`config.mk`:
```
export PLATFORM = ihp-sg13g2
export DESIGN_NAME = adder_arbiter_flat
export DESIGN_NICKNAME = d
export VERILOG_FILES = /design/src/rtl/adder_arbiter_if.sv /design/src/rtl/adder_arbiter.sv /design/src/flat_wrapper.sv
export SDC_FILE = /design/constraint.sdc
export NUM_CORES = 1
export LEC_CHECK = 0
export ABC_AREA = 0
export BUFFER_PORTS_ARGS = -buffer_cell sg13g2_buf_2
export CORE_ASPECT_RATIO = 1.25
export CORE_MARGIN = 22
export CORE_UTILIZATION = 43
export CTS_CLUSTER_DIAMETER = 150
export DETAILED_ROUTE_END_ITERATION = 12
export GPL_TIMING_DRIVEN = 0
export PLACE_DENSITY = 0.78
export SETUP_SLACK_MARGIN = 0.3
export SYNTH_ARGS = -nofsm -noshare
export SYNTH_HDL_FRONTEND = slang
export SYNTH_SLANG_ARGS = --single-unit
```
`constraint.sdc`:
```
create_clock -name clk -period 1.8 [get_ports clk]
set_clock_uncertainty 0.05 [all_clocks]
set_input_delay 0.09 -clock clk [delete_from_list [all_inputs] [get_ports clk]]
set_output_delay 0.09 -clock clk [all_outputs]
set_load 0.01 [all_outputs]
```
`src/rtl/adder_arbiter_if.sv`:
```
// adder_arbiter_if: bundles the two requester handshakes, the adder operand/result
// bus and the two response channels of adder_arbiter.
// slave  : the arbiter's view.
// master : the surrounding logic (clients plus adder instance).
interface adder_arbiter_if #(
   parameter int unsigned WIDTH = 16
);
   // Requester 0
   logic             req0_valid;
   logic             req0_ready;
   logic [WIDTH-1:0] req0_a;
   logic [WIDTH-1:0] req0_b;
   logic             req0_cin;

   // Requester 1
   logic             req1_valid;
   logic             req1_ready;
   logic [WIDTH-1:0] req1_a;
   logic [WIDTH-1:0] req1_b;
   logic             req1_cin;

   // Shared adder
   logic [WIDTH-1:0] add_a;
   logic [WIDTH-1:0] add_b;
   logic             add_cin;
   logic [WIDTH-1:0] add_sum;
   logic             add_cout;

   // Responses
   logic             rsp0_valid;
   logic [WIDTH-1:0] rsp0_sum;
   logic             rsp0_cout;
   logic             rsp1_valid;
   logic [WIDTH-1:0] rsp1_sum;
   logic             rsp1_cout;

   logic             busy;

   modport slave (
      input  req0_valid, req0_a, req0_b, req0_cin,
      input  req1_valid, req1_a, req1_b, req1_cin,
      input  add_sum, add_cout,
      output req0_ready, req1_ready,
      output add_a, add_b, add_cin,
      output rsp0_valid, rsp0_sum, rsp0_cout,
      output rsp1_valid, rsp1_sum, rsp1_cout,
      output busy
   );

   modport master (
      output req0_valid, req0_a, req0_b, req0_cin,
      output req1_valid, req1_a, req1_b, req1_cin,
      output add_sum, add_cout,
      input  req0_ready, req1_ready,
      input  add_a, add_b, add_cin,
      input  rsp0_valid, rsp0_sum, rsp0_cout,
      input  rsp1_valid, rsp1_sum, rsp1_cout,
      input  busy
   );
endinterface

```
`src/rtl/adder_arbiter.sv`:
```
// adder_arbiter: shares one fixed-latency pipelined adder between two valid/ready
// requesters. One operation is accepted per cycle; an ID tag follows each operation
// so the result is steered back to its issuer.
//
// Build option: define ADD_ARB_FIXED_PRIO_EN to give requester 0 strict priority
// instead of round-robin. Latency, routing and reset behaviour are unchanged.
module adder_arbiter #(
   parameter int unsigned WIDTH   = 16,
   parameter int unsigned ADD_LAT = 2
) (
   input  logic           clk,
   input  logic           reset,
   adder_arbiter_if.slave bus
);

   // Tag pipeline: bit 0 travels with the operand registers, bits 1..ADD_LAT follow
   // the adder stages, so bit ADD_LAT lines up with add_sum/add_cout.
   localparam int unsigned TagMsb = ADD_LAT;

   logic             xfer;
   logic             win_id;

   logic [WIDTH-1:0] add_a_d,   add_a_q;
   logic [WIDTH-1:0] add_b_d,   add_b_q;
   logic             add_cin_d, add_cin_q;

   logic [TagMsb:0]  tag_vld_d, tag_vld_q;
   logic [TagMsb:0]  tag_id_d,  tag_id_q;

   logic             ret_vld;
   logic             ret_id;

   logic             rsp0_valid_d, rsp0_valid_q;
   logic [WIDTH-1:0] rsp0_sum_d,   rsp0_sum_q;
   logic             rsp0_cout_d,  rsp0_cout_q;
   logic             rsp1_valid_d, rsp1_valid_q;
   logic [WIDTH-1:0] rsp1_sum_d,   rsp1_sum_q;
   logic             rsp1_cout_d,  rsp1_cout_q;

`ifndef ADD_ARB_FIXED_PRIO_EN
   // Most recent winner; reset to 1 so requester 0 wins the first contention.
   logic             last_d, last_q;
`endif

   // Pick the winner for this cycle; a transfer happens whenever anyone is valid.
   always_comb begin
      xfer = bus.req0_valid | bus.req1_valid;
`ifdef ADD_ARB_FIXED_PRIO_EN
      win_id = ~bus.req0_valid;
`else
      win_id = bus.req1_valid;
      if (bus.req0_valid && bus.req1_valid) begin
         win_id = ~last_q;
      end
`endif
   end

   assign bus.req0_ready = bus.req0_valid & ~win_id;
   assign bus.req1_ready = bus.req1_valid &  win_id;

   // Operand registers and tag shift; idle cycles feed zeros and an invalid tag.
   always_comb begin
      add_a_d   = '0;
      add_b_d   = '0;
      add_cin_d = 1'b0;
      if (xfer) begin
         if (win_id) begin
            add_a_d   = bus.req1_a;
            add_b_d   = bus.req1_b;
            add_cin_d = bus.req1_cin;
         end else begin
            add_a_d   = bus.req0_a;
            add_b_d   = bus.req0_b;
            add_cin_d = bus.req0_cin;
         end
      end
      if (TagMsb == 0) begin
         tag_vld_d = xfer;
         tag_id_d  = win_id & xfer;
      end else begin
         tag_vld_d = {tag_vld_q[TagMsb-1:0], xfer};
         tag_id_d  = {tag_id_q[TagMsb-1:0], win_id & xfer};
      end
   end

`ifndef ADD_ARB_FIXED_PRIO_EN
   // Pointer moves only when something was actually granted.
   always_comb begin
      last_d = last_q;
      if (xfer) begin
         last_d = win_id;
      end
   end
`endif

   // Retire: the aligned tag routes the adder output to one response port; the
   // other port drops its valid but keeps its last sum/carry.
   always_comb begin
      ret_vld      = tag_vld_q[TagMsb];
      ret_id       = tag_id_q[TagMsb];
      rsp0_valid_d = ret_vld & ~ret_id;
      rsp1_valid_d = ret_vld &  ret_id;
      rsp0_sum_d   = rsp0_sum_q;
      rsp0_cout_d  = rsp0_cout_q;
      rsp1_sum_d   = rsp1_sum_q;
      rsp1_cout_d  = rsp1_cout_q;
      if (rsp0_valid_d) begin
         rsp0_sum_d  = bus.add_sum;
         rsp0_cout_d = bus.add_cout;
      end
      if (rsp1_valid_d) begin
         rsp1_sum_d  = bus.add_sum;
         rsp1_cout_d = bus.add_cout;
      end
   end

   // All state; reset discards in-flight tags so no stale responses appear.
   always_ff @(posedge clk or posedge reset) begin
      if (reset) begin
         add_a_q      <= '0;
         add_b_q      <= '0;
         add_cin_q    <= 1'b0;
         tag_vld_q    <= '0;
         tag_id_q     <= '0;
         rsp0_valid_q <= 1'b0;
         rsp0_sum_q   <= '0;
         rsp0_cout_q  <= 1'b0;
         rsp1_valid_q <= 1'b0;
         rsp1_sum_q   <= '0;
         rsp1_cout_q  <= 1'b0;
      end else begin
         add_a_q      <= add_a_d;
         add_b_q      <= add_b_d;
         add_cin_q    <= add_cin_d;
         tag_vld_q    <= tag_vld_d;
         tag_id_q     <= tag_id_d;
         rsp0_valid_q <= rsp0_valid_d;
         rsp0_sum_q   <= rsp0_sum_d;
         rsp0_cout_q  <= rsp0_cout_d;
         rsp1_valid_q <= rsp1_valid_d;
         rsp1_sum_q   <= rsp1_sum_d;
         rsp1_cout_q  <= rsp1_cout_d;
      end
   end

`ifndef ADD_ARB_FIXED_PRIO_EN
   // Round-robin pointer.
   always_ff @(posedge clk or posedge reset) begin
      if (reset) begin
         last_q <= 1'b1;
      end else begin
         last_q <= last_d;
      end
   end
`endif

   assign bus.add_a      = add_a_q;
   assign bus.add_b      = add_b_q;
   assign bus.add_cin    = add_cin_q;
   assign bus.rsp0_valid = rsp0_valid_q;
   assign bus.rsp0_sum   = rsp0_sum_q;
   assign bus.rsp0_cout  = rsp0_cout_q;
   assign bus.rsp1_valid = rsp1_valid_q;
   assign bus.rsp1_sum   = rsp1_sum_q;
   assign bus.rsp1_cout  = rsp1_cout_q;
   assign bus.busy       = (|tag_vld_q) | rsp0_valid_q | rsp1_valid_q;

   // Grants are exclusive and never raised without their valid.
   a_one_ready : assert property (@(posedge clk) !(bus.req0_ready && bus.req1_ready));
   a_ready0_vld : assert property (@(posedge clk) bus.req0_ready |-> bus.req0_valid);
   a_ready1_vld : assert property (@(posedge clk) bus.req1_ready |-> bus.req1_valid);
   // Only one operation retires per cycle.
   a_one_rsp : assert property (@(posedge clk) disable iff (reset)
      !(bus.rsp0_valid && bus.rsp1_valid));

endmodule

```
`src/flat_wrapper.sv`:
```
// flat-port wrapper written by rule: the top's interface ports become plain ports
module adder_arbiter_flat 
#(
   parameter int unsigned WIDTH   = 16,
   parameter int unsigned ADD_LAT = 2
)
  (clk, reset, bus_req0_valid, bus_req0_a, bus_req0_b, bus_req0_cin, bus_req1_valid, bus_req1_a, bus_req1_b, bus_req1_cin, bus_add_sum, bus_add_cout, bus_req0_ready, bus_req1_ready, bus_add_a, bus_add_b, bus_add_cin, bus_rsp0_valid, bus_rsp0_sum, bus_rsp0_cout, bus_rsp1_valid, bus_rsp1_sum, bus_rsp1_cout, bus_busy);
  adder_arbiter_if #(.WIDTH(WIDTH)) bus_i ();
  input  logic clk;
  input  logic reset;
  input wire logic [$bits(bus_i.req0_valid)-1:0] bus_req0_valid;
  input wire logic [$bits(bus_i.req0_a)-1:0] bus_req0_a;
  input wire logic [$bits(bus_i.req0_b)-1:0] bus_req0_b;
  input wire logic [$bits(bus_i.req0_cin)-1:0] bus_req0_cin;
  input wire logic [$bits(bus_i.req1_valid)-1:0] bus_req1_valid;
  input wire logic [$bits(bus_i.req1_a)-1:0] bus_req1_a;
  input wire logic [$bits(bus_i.req1_b)-1:0] bus_req1_b;
  input wire logic [$bits(bus_i.req1_cin)-1:0] bus_req1_cin;
  input wire logic [$bits(bus_i.add_sum)-1:0] bus_add_sum;
  input wire logic [$bits(bus_i.add_cout)-1:0] bus_add_cout;
  output wire logic [$bits(bus_i.req0_ready)-1:0] bus_req0_ready;
  output wire logic [$bits(bus_i.req1_ready)-1:0] bus_req1_ready;
  output wire logic [$bits(bus_i.add_a)-1:0] bus_add_a;
  output wire logic [$bits(bus_i.add_b)-1:0] bus_add_b;
  output wire logic [$bits(bus_i.add_cin)-1:0] bus_add_cin;
  output wire logic [$bits(bus_i.rsp0_valid)-1:0] bus_rsp0_valid;
  output wire logic [$bits(bus_i.rsp0_sum)-1:0] bus_rsp0_sum;
  output wire logic [$bits(bus_i.rsp0_cout)-1:0] bus_rsp0_cout;
  output wire logic [$bits(bus_i.rsp1_valid)-1:0] bus_rsp1_valid;
  output wire logic [$bits(bus_i.rsp1_sum)-1:0] bus_rsp1_sum;
  output wire logic [$bits(bus_i.rsp1_cout)-1:0] bus_rsp1_cout;
  output wire logic [$bits(bus_i.busy)-1:0] bus_busy;
  assign bus_i.req0_valid = bus_req0_valid;
  assign bus_i.req0_a = bus_req0_a;
  assign bus_i.req0_b = bus_req0_b;
  assign bus_i.req0_cin = bus_req0_cin;
  assign bus_i.req1_valid = bus_req1_valid;
  assign bus_i.req1_a = bus_req1_a;
  assign bus_i.req1_b = bus_req1_b;
  assign bus_i.req1_cin = bus_req1_cin;
  assign bus_i.add_sum = bus_add_sum;
  assign bus_i.add_cout = bus_add_cout;
  assign bus_req0_ready = bus_i.req0_ready;
  assign bus_req1_ready = bus_i.req1_ready;
  assign bus_add_a = bus_i.add_a;
  assign bus_add_b = bus_i.add_b;
  assign bus_add_cin = bus_i.add_cin;
  assign bus_rsp0_valid = bus_i.rsp0_valid;
  assign bus_rsp0_sum = bus_i.rsp0_sum;
  assign bus_rsp0_cout = bus_i.rsp0_cout;
  assign bus_rsp1_valid = bus_i.rsp1_valid;
  assign bus_rsp1_sum = bus_i.rsp1_sum;
  assign bus_rsp1_cout = bus_i.rsp1_cout;
  assign bus_busy = bus_i.busy;
  adder_arbiter #(.WIDTH(WIDTH), .ADD_LAT(ADD_LAT)) u_core (.clk(clk), .reset(reset), .bus(bus_i));
endmodule
```
# --- After elaboration in Yosys (flattened, before gate mapping) ---
# Cells that the tools add are included.
# W data, S select, Z words.
word_totals:
  ff_bits: 76
  inputBits: 87
  output_inout_bits: 72
  elab_cells: 32
op_classes:
  mux: 7
  n_bitwise: 11
  n_reduce_logical: 2
op_table:
  columns: ["cell", "count"]
  rows:
  - ["$mux W16", 4]
  - ["$and A1 B1 Y1", 5]
  - ["$mux W1", 3]
  - ["$not A1 Y1", 3]
  - ["$or A1 B1 Y1", 3]
  - ["$reduce_or A3 Y1", 1]
  - ["$logic_and A1 B1 Y1", 1]

# --- Depth between registers and ports, before layout ---
# Gate-level depths: netlist (run 1).
depth:
  word_depth: 4
  ltp_mapped: 6
  ltp_nobuf: 3

# --- Worst setup path before layout (run 1) ---
# No wires, ideal clock.
synth_path:
  kind: "reg2reg"
  start: "reg u_core.last_q"
  end: "reg u_core.add_b_q[10] (netlist: u_core.bus.add_b[10])"
  t_arrival_ps: 628
  setup_slack_ps: 1004
  path_stages_with_launch: 6
  n_path_buf: 2
  path_cell_list: "dfrbpq_1 -> nand2b_2 -> and2_1 -> buf_8 -> buf_16 -> a21o_1"
synth_between:
  elab_chain_len: 4
synth_lines:
  columns: ["element", "line", "text"]
  rows:
  - ["start: declaration", "adder_arbiter.sv:42", "logic last_d, last_q;"]
  - ["start signal: assignment", "adder_arbiter.sv:152", "last_q <= last_d;"]
  - ["$not A1 Y1", "adder_arbiter.sv:53", "win_id = ~last_q;"]
  - ["$mux W1", "adder_arbiter.sv:52", "if (bus.req0_valid && bus.req1_valid) begin"]
  - ["$mux W16", "adder_arbiter.sv:67", "if (win_id) begin"]
  - ["$mux W16", "adder_arbiter.sv:66", "if (xfer) begin"]
  - ["via u_core.add_b_d[10]", "adder_arbiter.sv:24", "logic [WIDTH-1:0] add_b_d, add_b_q;"]
  - ["end signal: assignment", "adder_arbiter.sv:121", "add_b_q <= '0;"]
  - ["end signal: assignment", "adder_arbiter.sv:133", "add_b_q <= add_b_d;"]
  - ["end: declaration", "adder_arbiter.sv:24", null]
# The timed path passes the listed nets, and every way through them passes these cells.
# A chain may end at the register's enable or synchronous reset.

# --- Worst setup path after layout (run 1) ---
layout_path:
  start: "in bus_req1_valid"
  end: "reg u_core.add_b_q[6] (netlist: u_core.bus.add_b[6])"
layout_between:
  elab_chain_len: 4
  word_cells_on_any_way: 5
layout_lines:
  columns: ["element", "line", "text"]
  rows:
  - ["start: declaration", "flat_wrapper.sv:15", "input wire logic [$bits(bus_i.req1_valid)-1:0] bus_req1_valid;"]
  - ["$logic_and A1 B1 Y1", "adder_arbiter.sv:52", null]
  - ["$mux W1", "adder_arbiter.sv:52", null]
  - ["$mux W16", "adder_arbiter.sv:67", null]
  - ["$mux W16 *", "adder_arbiter.sv:66", null]
  - ["via u_core.add_b_d[6]", "adder_arbiter.sv:24", null]
# Mark *: on every way through the listed nets, which the timed path passes. The rest lies on a longest branch.

==> results.md, run 1 <==
- Metal3 Track Usage GR: 12.9%
- GR Util All Layers: a little under a tenth
- Clock Tree Root: buf_4
- Clock latency on the worst-skew pair: 0.33 ns
- Core area: 12700 um2
- Final setup violation count: 0
- Outcome: finished with violations
- Clock sinks: 76
- TritonCTS clock tree: built
- Routed via count: 2730
- Worst Path Arrival: 1.62 ns
- Number of global-route vias before repair: between 2000 and 3000
- Net Count, Synth: just under 300
- # Taps: 0
- ANT cells: 0
- Setup crit end kind: register
- Area Overhead vs Synth: 60.8%
- Starting Density: around 44%
- Tcrit/Tclk final: 81.1%
- Rel. slew slack: 89.1%
- Worst Path Max Fanout: 8
- P_int: 3.65 mW
- Largest cells by area after synthesis: dfrbpq_1, mux2_1, a21o_1, and3_1, buf_16
- Total net switching power: 792 uW
- Sequential share of power: 58.0%
- Routed wl Metal4: 496 um
- Synth area leader: dfrbpq_1
- Sw Share: 17.8%
- Hold/Removal Path Class: input port to async pin
- GR Layer Usage Metal4: 0.360%
- Yosys cell types: 17
- Fmax achieved: 685 MHz
- Min cycle time layout: 1.46 ns
- Synth warn: 1
- Avg Inst Size Synth: between 20 and 30 um2
- ANT nets after route: 0
- Total power: 4.44 mW
- Worst-case clock buffer depth: 2
- Max-Cap Viols: 0
- Die Wd: 146 um
- Pins over their fanout limit: 1
- Failing checks: fanout limit
- Critical Path Source Type: input port
- Avg Vias per Cell: between 5 and 6
- Max-slew violation count: 0
- Sequential area share after synthesis: 66.5%
- Pre-CTS setup slack: between 0.3 and 0.4 ns
- Fin Setup TNS: 0 ns
- Wl on Metal2: 9.73 mm
- Final HPWL DP: 11.2 mm
- Port Buffer Count: 157
- Post-synthesis instance area: 5600 um2
- Die Ht: 172 um
- Drt wl/cell: 34.2 um
- Routability cong.: 0.614
- Synthesis-stage register bit count: 76
- Worst Path Required: 1.96 ns
- Largest net degree at the start of global routing: 17
- Clock share of power: 25.3%
- DRC: 0
- Synth top area share: 66.5%
- First-pass GRT wire length: 24.0 mm
- Clock transition at path regs: 0.03 ns
- Metal2 Use GR: between 20% and 30%
- Share of layout cells above drive strength 1: around two fifths
- Setup CP Type: input port to register
- Power density cells: 493 nW/um2
- Worst slew pin tran: approximately 0.27 ns
- TritonRoute pass-1 iters: 4
- GRT Residual Overflow: 0
- Metal3 routed WL: 6.61 mm
- Combinational power share: 16.8%
- Final hold vios: 0
- Final WL: 16.8 mm
- H-Tree Depth: 4
- Iter 0 DRT Violations: 155
- Post-Synthesis Cells: 205
- Pleak: 333 nW
- Fin nets: 578
- Row count: 33
- Die ar.: 25100 um2
- Grt peak-use layer: Metal2
- Top Ports: between 150 and 200
- RSZ-0062 raised after global routing: no
- Setup ws final: roughly 0.34 ns
- Antenna violations before repair: 0
- CTS Buf Count: 17
- VDD IR max: 4.66 mV
- WHS: 0.0739 ns
-- cell type report --
| type | count | area [um2] |
|---|---|---|
| Timing Repair Buffer | 267 | 2990 |
| Multi-Input combinational cell | 110 | 1550 |
| Buffer | 15 | 303 |
| Sequential cell | 76 | 3720 |
| Inverter | 4 | 23.6 |
| Clock inverter | 4 | 21.8 |
| Fill cell | 506 | 3690 |
| Clock buffer | 17 | 392 |
-- layout by cell type, fill, tap and decap left out --
cell type	netlist	routed
a21o_1	33	33
and2_1	2	2
and3_1	33	33
buf_1	6	29
buf_16	3	3
buf_2	0	160
buf_4	2	3
buf_8	4	20
dfrbpq_1	76	76
dlygate4sd3_1	0	84
inv_1	4	7
inv_2	0	1
mux2_1	34	34
nand2_1	1	1
nand2_2	1	1
nand2b_1	2	2
nand2b_2	1	1
nor4_1	1	1
o21ai_1	1	1
or2_1	1	1
-- stage by stage --
| stage | cells | utilization (%) | cell area [um2] |
|---|---|---|---|
| finish | 493 | 71.0 | 9010 |
| global route | 493 | 71.0 | 9010 |
| CTS | 493 | 70.9 | 9000 |
| detailed placement | 388 | 56.8 | 7220 |
| global placement | 362 | 55.4 | 7030 |
| floorplan | 205 | - | 5600 |
-- final timing paths --
check	from	endpoint	slack, ns	cells past startpoint
worst max-delay path	bus_req1_valid	u_core.bus.add_b[6]	0.34	8
worst min-delay path	reset	u_core.tag_id_q[1]	0.07	3
worst max register to register	u_core.last_q	u_core.bus.add_b[6]	0.34	6
worst min register to register	u_core.tag_id_q[0]	u_core.tag_id_q[1]	0.14	0
max in group asynchronous	reset	u_core.bus.add_b[9]	1.05	5
min in group clk	u_core.tag_id_q[0]	u_core.tag_id_q[1]	0.14	0
-- power groups by stage --
stage	clock (mW)	combinational (mW)	sequential [mW]
floorplan	0	0.234	2.62
global placement	0	0.541	2.59
detailed placement	0	0.576	2.59
CTS	1.14	0.724	2.57
global route	1.21	0.789	2.59
finish	1.12	0.744	2.57
-- sequential cells by signal (all words and copies together) (netlist names) --
name and cells:
u_core.bus.rsp0_cout 1, u_core.bus.add_a 16, u_core.tag_vld_q 3, u_core.bus.rsp1_valid 1
u_core.bus.rsp0_sum 16, u_core.bus.add_cin 1, u_core.bus.rsp1_sum 16, u_core.bus.add_b 16
u_core.tag_id_q 3, u_core.bus.rsp0_valid 1, u_core.bus.rsp1_cout 1, u_core.last_q 1
-- cell families after synthesis --
kind of cell | synth area share (%)
AOI/OAI and AO/OA | 7.64
DFF | 66.5
muxes | 11.0
buffers and inverters | 5.80
and+or+nand+nor | 9.07
-- routing by layer --
metal	vias to the layer above	share of wire [%]
Metal1	1356	-
Metal2	1302	58
Metal3	72	39
Metal4	0	2.9
Metal5	-	0
-- Yosys cell counts, drive strengths merged --
cell	instances
nor4	1
and3	33
nand2	2
or2	1
nand2b	3
dfrbpq	76
mux2	34
a21o	33
and2	2
buf	15
o21ai	1
inv	4
-- critical path, stage by stage --
cell	delay, ns
dlygate4sd3_1	0.37
buf_2	0.10
nand2_2	0.12
buf_1	0.13
buf_1	0.16
and3_1	0.13
a21o_1	0.13
dlygate4sd3_1	0.39
-- repair_timing --
| action | CTS | global route |
|---|---|---|
| resized for setup | 0 | 3 |
| setup endpoints to repair | 0 | 2 |
| setup buffers | 0 | 0 |
| hold buffers | 84 | 0 |
| endpoints found under the hold margin | 68 | 0 |
Power figures use the tool's default switching activity.
==> run 2, diff against run 1 <==
--- a/config.mk
+++ b/config.mk
@@ -9,11 +9,11 @@
 export BUFFER_PORTS_ARGS = -buffer_cell sg13g2_buf_2
 export CORE_ASPECT_RATIO = 1.25
 export CORE_MARGIN = 22
-export CORE_UTILIZATION = 43
+export CORE_UTILIZATION = 47
 export CTS_CLUSTER_DIAMETER = 150
 export DETAILED_ROUTE_END_ITERATION = 12
 export GPL_TIMING_DRIVEN = 0
-export PLACE_DENSITY = 0.78
+export PLACE_DENSITY = 0.81
 export SETUP_SLACK_MARGIN = 0.3
 export SYNTH_ARGS = -nofsm -noshare
 export SYNTH_HDL_FRONTEND = slang
==> constraint.sdc (replaced) <==
create_clock -name clk -period 1.5 [get_ports clk]
set_clock_uncertainty 0.05 [all_clocks]
set_input_delay 0.075 -clock clk [delete_from_list [all_inputs] [get_ports clk]]
set_output_delay 0.075 -clock clk [all_outputs]
set_load 0.01 [all_outputs]
==> results.md, run 2 (same netlist as run 1, synthesis figures left out) <==
- Hold/Removal Path Class: input port to register
- # Taps: 0 (unchanged)
- Reg2Reg Launch Point: u_core.tag_id_q[2]
- Fmax achieved: 869 MHz
- Max-slew violation count: 0 (unchanged)
- Top Ports: 159 (unchanged)
- Rel. slew slack: 89.5% (+0.40 points)
- DRC: 0 (unchanged)
- Outcome: finished with violations
- Row count: 32 (-3.0%)
- CP bufs+invs: 4 (-1)
- H-Tree Depth: 4 (unchanged)
- Worst slew pin tran: 0.263 ns (-0.0100 ns)
- Antenna violations before repair: 0 (unchanged)
- Slowest cell on crit path: dfrbpq_2
- Clock Tree Root: buf_4
- Worst Path Required: 1.37 ns (-0.59 ns)
- Hold Crit Depth: 4
- ANT nets after route: 0 (unchanged)
- VDD IR max: 5.25 mV (+13%)
- CP peak stage delay: 0.20 ns (-0.19 ns)
- Clock sinks: 76 (unchanged)
- Worst Path Max Fanout: 4 (-4)
- Final HPWL DP: 11.2 mm (about the same)
- Hold Path Sink: u_core.bus.add_cin
- Pins over their fanout limit: 1 (unchanged)
- Delay-heaviest family, CP: buffers and inverters
- Final hold vios: 0 (unchanged)
- GRT Residual Overflow: 0 (unchanged)
- Pleak: 271 nW (-18%)
- Clock transition at path regs: 0.03 ns (about the same)
- FF-to-FF path depth: 6 (unchanged)
- Fin nets: 584 (+1.0%)
- Final WL: 16.4 mm (-2.4%)
- ANT cells: 0 (unchanged)
- Routed via count: 2713 (-0.62%)
- Min cycle time layout: 1.15 ns
- Area Overhead vs Synth: 62.6%
- TritonRoute pass-1 iters: 4 (unchanged)
- Iter 0 DRT Violations: 147 (-5.2%)
- TritonCTS clock tree: built
- Port Buffer Count: 157 (unchanged)
- Flop2flop setup slack: 0.40 ns (+0.06 ns)
- Share of layout cells above drive strength 1: 39.1% (+0.74 points)
- Clock latency on the worst-skew pair: 0.33 ns (about the same)
- RSZ-0062 raised after global routing: yes
- Starting Density: 47.5% (+3.4 points)
- Worst-case clock buffer depth: 2 (unchanged)
- R2r endpoint: u_core.bus.rsp0_sum[3]
- Worst Path Arrival: 1.03 ns (-0.59 ns)
- Most common cell after layout, fill and taps aside: buf_2
- Critical Path Source Type: register
- Final setup violation count: 0 (unchanged)
- CTS Buf Count: 17 (unchanged)
- Failing checks: fanout limit
- Largest net degree at the start of global routing: 17 (unchanged)
- Power density cells: 580 nW/um2 (+18%)
- Number of global-route vias before repair: 2904 (+3.0%)
- Routability cong.: 0.577 (-5.9%)
- Fin Setup TNS: 0 ns (unchanged)
- Die ar.: 23500 um2 (-6.2%)
- Setup crit end kind: output pin
- Core area: 11800 um2 (-7.1%)
- Most frequent cells in the layout: buf_2, dlygate4sd3_1, dfrbpq_1, mux2_1
- Setup CP Type: register to output pin
- Crit path top cell by count: buf_8
- Total power: 5.28 mW (+19%)
- Tcrit/Tclk final: 76.7%
- Worst path cell trace: nand2b_2 -> and2_1 -> buf_8 -> buf_16 -> buf_4 -> buf_8
- GR Util All Layers: 9.70% (+0.41 points)
- Die Wd: 142 um (-3.0%)
- HP Start: bus_req0_valid
- Drt wl/cell: 32.9 um (-3.6%)
- Avg Vias per Cell: 5.44 (-1.8%)
- First-pass GRT wire length: 23.9 mm (-0.33%)
- Die Ht: 166 um (-3.2%)
- Max-Cap Viols: 0 (unchanged)
[run 2: where the power goes]
part           internal, mW  switching, mW  total (mW)
sequential             3.02         0.0764        3.09
clock                 0.811          0.527        1.34
combinational         0.518          0.335       0.854
total                  4.35          0.939        5.28
[run 2: cell type report]
class | count | area, um2
multi-input cells | 110 | 1550
flip-flops and latches | 76 | 3720
fillers | 431 | 2680
repair buffers | 273 | 3090
clock inverters | 4 | 21.8
clock buffers | 17 | 392
plain buffers | 15 | 303
inverters | 4 | 23.6
[run 2: worst min-delay path: cells and delay by family]
kind / cells / cell delay, ns
AO/OA/AOI/OAI: 1 / 0.07
buffers and inverters: 2 / 0.22
AND/OR/NAND/NOR: 1 / 0.12
[run 2: how the worst max path moves through the flow]
stage	endpoint	start	depth (start not counted)
finish	bus_req1_ready	u_core.last_q	6
global route	bus_req1_ready	u_core.last_q	6
detailed placement	u_core.bus.rsp0_sum[3]	u_core.tag_id_q[2]	6
CTS	bus_req1_ready	u_core.last_q	6
floorplan	u_core.bus.add_a[0]	reset	1
global placement	u_core.bus.add_b[4]	reset	2
[run 2: timing repair]
item	4_1_cts	5_1_grt
hold buffers	86	0
resized for setup	5	6
pin swaps	0	1
cloned	0	0
hold endpoints to repair	68	0
setup endpoints to repair	15	27
setup buffers	1	0
[run 2: per-layer routing]
| metal | track usage [%] | up-vias | wire, um |
|---|---|---|---|
| Metal1 | - | 1371 | - |
| Metal2 | 27.0 | 1251 | 9580 |
| Metal3 | 13.1 | 83 | 6400 |
| Metal4 | 0.331 | 8 | 434 |
| Metal5 | 0 | - | 11 |
[run 2: per-stage QoR]
step	area [um2]	hold WS (ns)	utilization [%]	instances	setup slack [ns]
final	9110	0.135	77.3	499	0.349
after global routing	9110	0.118	77.3	499	0.277
after CTS	9080	0.122	77.0	499	0.313
after detailed placement	7240	0.134	61.4	391	0.178
after global placement	7030	0.134	59.6	362	0.210
after floorplan	5600	0.130	-	205	0.506
==> run 3, diff against run 2 <==
==> constraint.sdc (replaced) <==
create_clock -name clk -period 1.1 [get_ports clk]
set_clock_uncertainty 0.05 [all_clocks]
set_input_delay 0.055 -clock clk [delete_from_list [all_inputs] [get_ports clk]]
set_output_delay 0.055 -clock clk [all_outputs]
set_load 0.01 [all_outputs]
==> results.md, run 3 (same netlist as run 1, synthesis figures left out) <==
- Outcome: finished with violations
- Failing checks: fanout limit, setup timing
- Setup crit end kind: register
- Worst slew pin tran: 0.253 ns (-0.0108 ns)
- Fmax achieved: approximately 910 MHz
- Clock sinks: 76 (unchanged)
- Drt wl/cell: 34.8 um (+5.8%)
- Pleak: 244 nW (-10%)
- Sequential share of power: 55.9% (-2.6 points)
- ANT nets after route: 0 (unchanged)
- Combinational power share: 19.7% (+3.5 points)
- Worst Path Max Fanout: 8 (+4)
- Worst Path Arrival: 1.27 ns (+0.24 ns)
- Critical Path Source Type: register
- Core area: 11800 um2 (unchanged)
- Worst Path Required: 1.27 ns (-0.10 ns)
- TritonRoute pass-1 iters: 5 (+1)
- Max-Cap Viols: 0 (unchanged)
- Clock Tree Root: buf_4
- Clock transition at path regs: 0.03 ns (about the same)
- FF-to-FF path depth: 9 (+3)
- Max-slew violation count: 0 (unchanged)
- Final WL: 18.2 mm (+11%)
- VDD IR max: 12.0 mV (+130%)
- Final Util: 85.3% (+8.0 points)
- Setup CP Type: register to register
- P_int: 6.18 mW (+42%)
- Number of global-route vias before repair: 2951 (+1.6%)
- Non-Filler Instances: 522 (+4.6%)
- GRT Residual Overflow: 0 (unchanged)
- Hold/Removal Path Class: input port to register
- Placed Cells: 389 (-0.51%)
- Fin nets: 607 (+3.9%)
- Top Ports: 159 (unchanged)
- # Taps: 0 (unchanged)
- Die Ht: 166 um (unchanged)
- First-pass GRT wire length: 24.7 mm (+3.2%)
- H-Tree Depth: 4 (unchanged)
- TritonCTS clock tree: built
- Rel. slew slack: 89.9% (+0.43 points)
- Clock latency on the worst-skew pair: 0.33 ns (about the same)
- CTS Buf Count: 17 (unchanged)
- Reg2Reg Launch Point: u_core.last_q
- Final setup violation count: 2 (+2)
- Row count: 32 (unchanged)
- Die ar.: 23500 um2 (unchanged)
- Share of layout cells above drive strength 1: 42.9% (+3.8 points)
- ANT cells: 0 (unchanged)
- Flop2flop setup slack: -0.003 ns (-0.40 ns)
- Die Wd: 142 um (unchanged)
- Antenna violations before repair: 0 (unchanged)
- R2r endpoint: u_core.bus.add_b[2]
- Sw Share: 18.4% (+0.61 points)
- Final hold vios: 0 (unchanged)
- Area Overhead vs Synth: 79.5%
- Setup ws final: -0.00334 ns (-0.352 ns)
- GR Util All Layers: 10.0% (+0.31 points)
- Most common cell after layout, fill and taps aside: buf_2
- Avg Vias per Cell: 5.66 (+4.1%)
- Worst-case clock buffer depth: 2 (unchanged)
- Iter 0 DRT Violations: 193 (+31%)
- Largest net degree at the start of global routing: 17 (unchanged)
- Worst Setup SP: u_core.last_q
- Pins over their fanout limit: 1 (unchanged)
- Power density cells: 754 nW/um2 (+30%)
- Routed via count: 2954 (+8.9%)
- Clock share of power: 24.5% (-0.8 points)
- Worst Setup EP: u_core.bus.add_b[2]
- RSZ-0062 raised after global routing: yes
- Port Buffer Count: 157 (unchanged)
- DRC: 0 (unchanged)
- Final HPWL DP: 10.9 mm (-2.4%)
- Total net switching power: 1.39 mW (+48%)
- Min cycle time layout: roughly 1.1 ns
- Most frequent cells in the layout: buf_2, dlygate4sd3_1, dfrbpq_1, mux2_1
- Starting Density: 47.5% (unchanged)
- Routability cong.: 0.583 (+0.88%)
- Tcrit/Tclk final: 100%
-- run 3: final cells by class --
type	instances	area, um2
sequential	76	3730
timing repair buffer	296	3870
fill	325	1730
multi-input combinational	110	1570
clock inverter	4	21.8
buffer	15	435
clock buffer	17	392
inverter	4	29.0
-- run 3: how the worst min path moves through the flow --
stage                       startpoint              endpoint  cells past startpoint  slack [ns]
global placement    u_core.tag_id_q[0]    u_core.tag_id_q[1]                      0        0.13
global route            bus_req1_valid    u_core.tag_id_q[0]                      5        0.10
CTS                     bus_req1_valid         u_core.last_q                      6        0.06
detailed placement  u_core.tag_id_q[1]    u_core.tag_id_q[2]                      0        0.14
floorplan               bus_req1_valid   u_core.tag_vld_q[0]                      1        0.11
finish                  bus_req0_valid  u_core.bus.add_b[15]                      4        0.10
-- run 3: timing repair --
| item | CTS | global route |
|---|---|---|
| gates resized for setup | 61 | 27 |
| hold endpoints to repair | 68 | 0 |
| pin swaps | 5 | 7 |
| endpoints found under the setup margin | 66 | 73 |
| hold buffers | 85 | 0 |
| setup buffers | 16 | 11 |
-- run 3: per-layer routing --
| metal | GRT usage [%] | wire length, um | vias up | share of wire (%) |
|---|---|---|---|---|
| Metal3 | 13.4 | 6880 | 125 | 38 |
| Metal1 | - | - | 1423 | - |
| Metal2 | 27.7 | 10400 | 1404 | 57 |
| Metal4 | 0.584 | 910 | 2 | 5.0 |
| Metal5 | 0 | 7 | - | 0.039 |
-- run 3: worst max-delay path, cell delays in order (launching register included) --
cell and delay, ns:
dfrbpq_2 0.19, nand2b_2 0.10, and2_1 0.09, buf_8 0.08, buf_1 0.08, buf_8 0.08, buf_16 0.07, buf_16 0.07
buf_16 0.07, a21o_1 0.11
-- run 3: power by group through the flow --
stage / Combinational (mW) / Sequential, mW / Clock [mW]
finish: 1.49 / 4.23 / 1.85
global route: 1.56 / 4.25 / 1.97
CTS: 1.36 / 4.21 / 1.86
detailed placement: 0.938 / 4.24 / 0
global placement: 0.890 / 4.23 / 0
floorplan: 0.383 / 4.29 / 0
-- run 3: per-stage QoR --
step	worst slack, ns	hold WS [ns]	instance area [um2]	TNS, ns	total power [mW]
after floorplan	0.304	0.110	5610	0	4.67
after global placement	0.218	0.134	7030	0	5.12
after detailed placement	-0.243	0.144	7230	-2.81	5.18
after CTS	0.0103	0.0604	9750	0	7.42
after global routing	-0.0578	0.101	10100	-0.533	7.78
final	-0.00334	0.103	10100	-0.00423	7.58
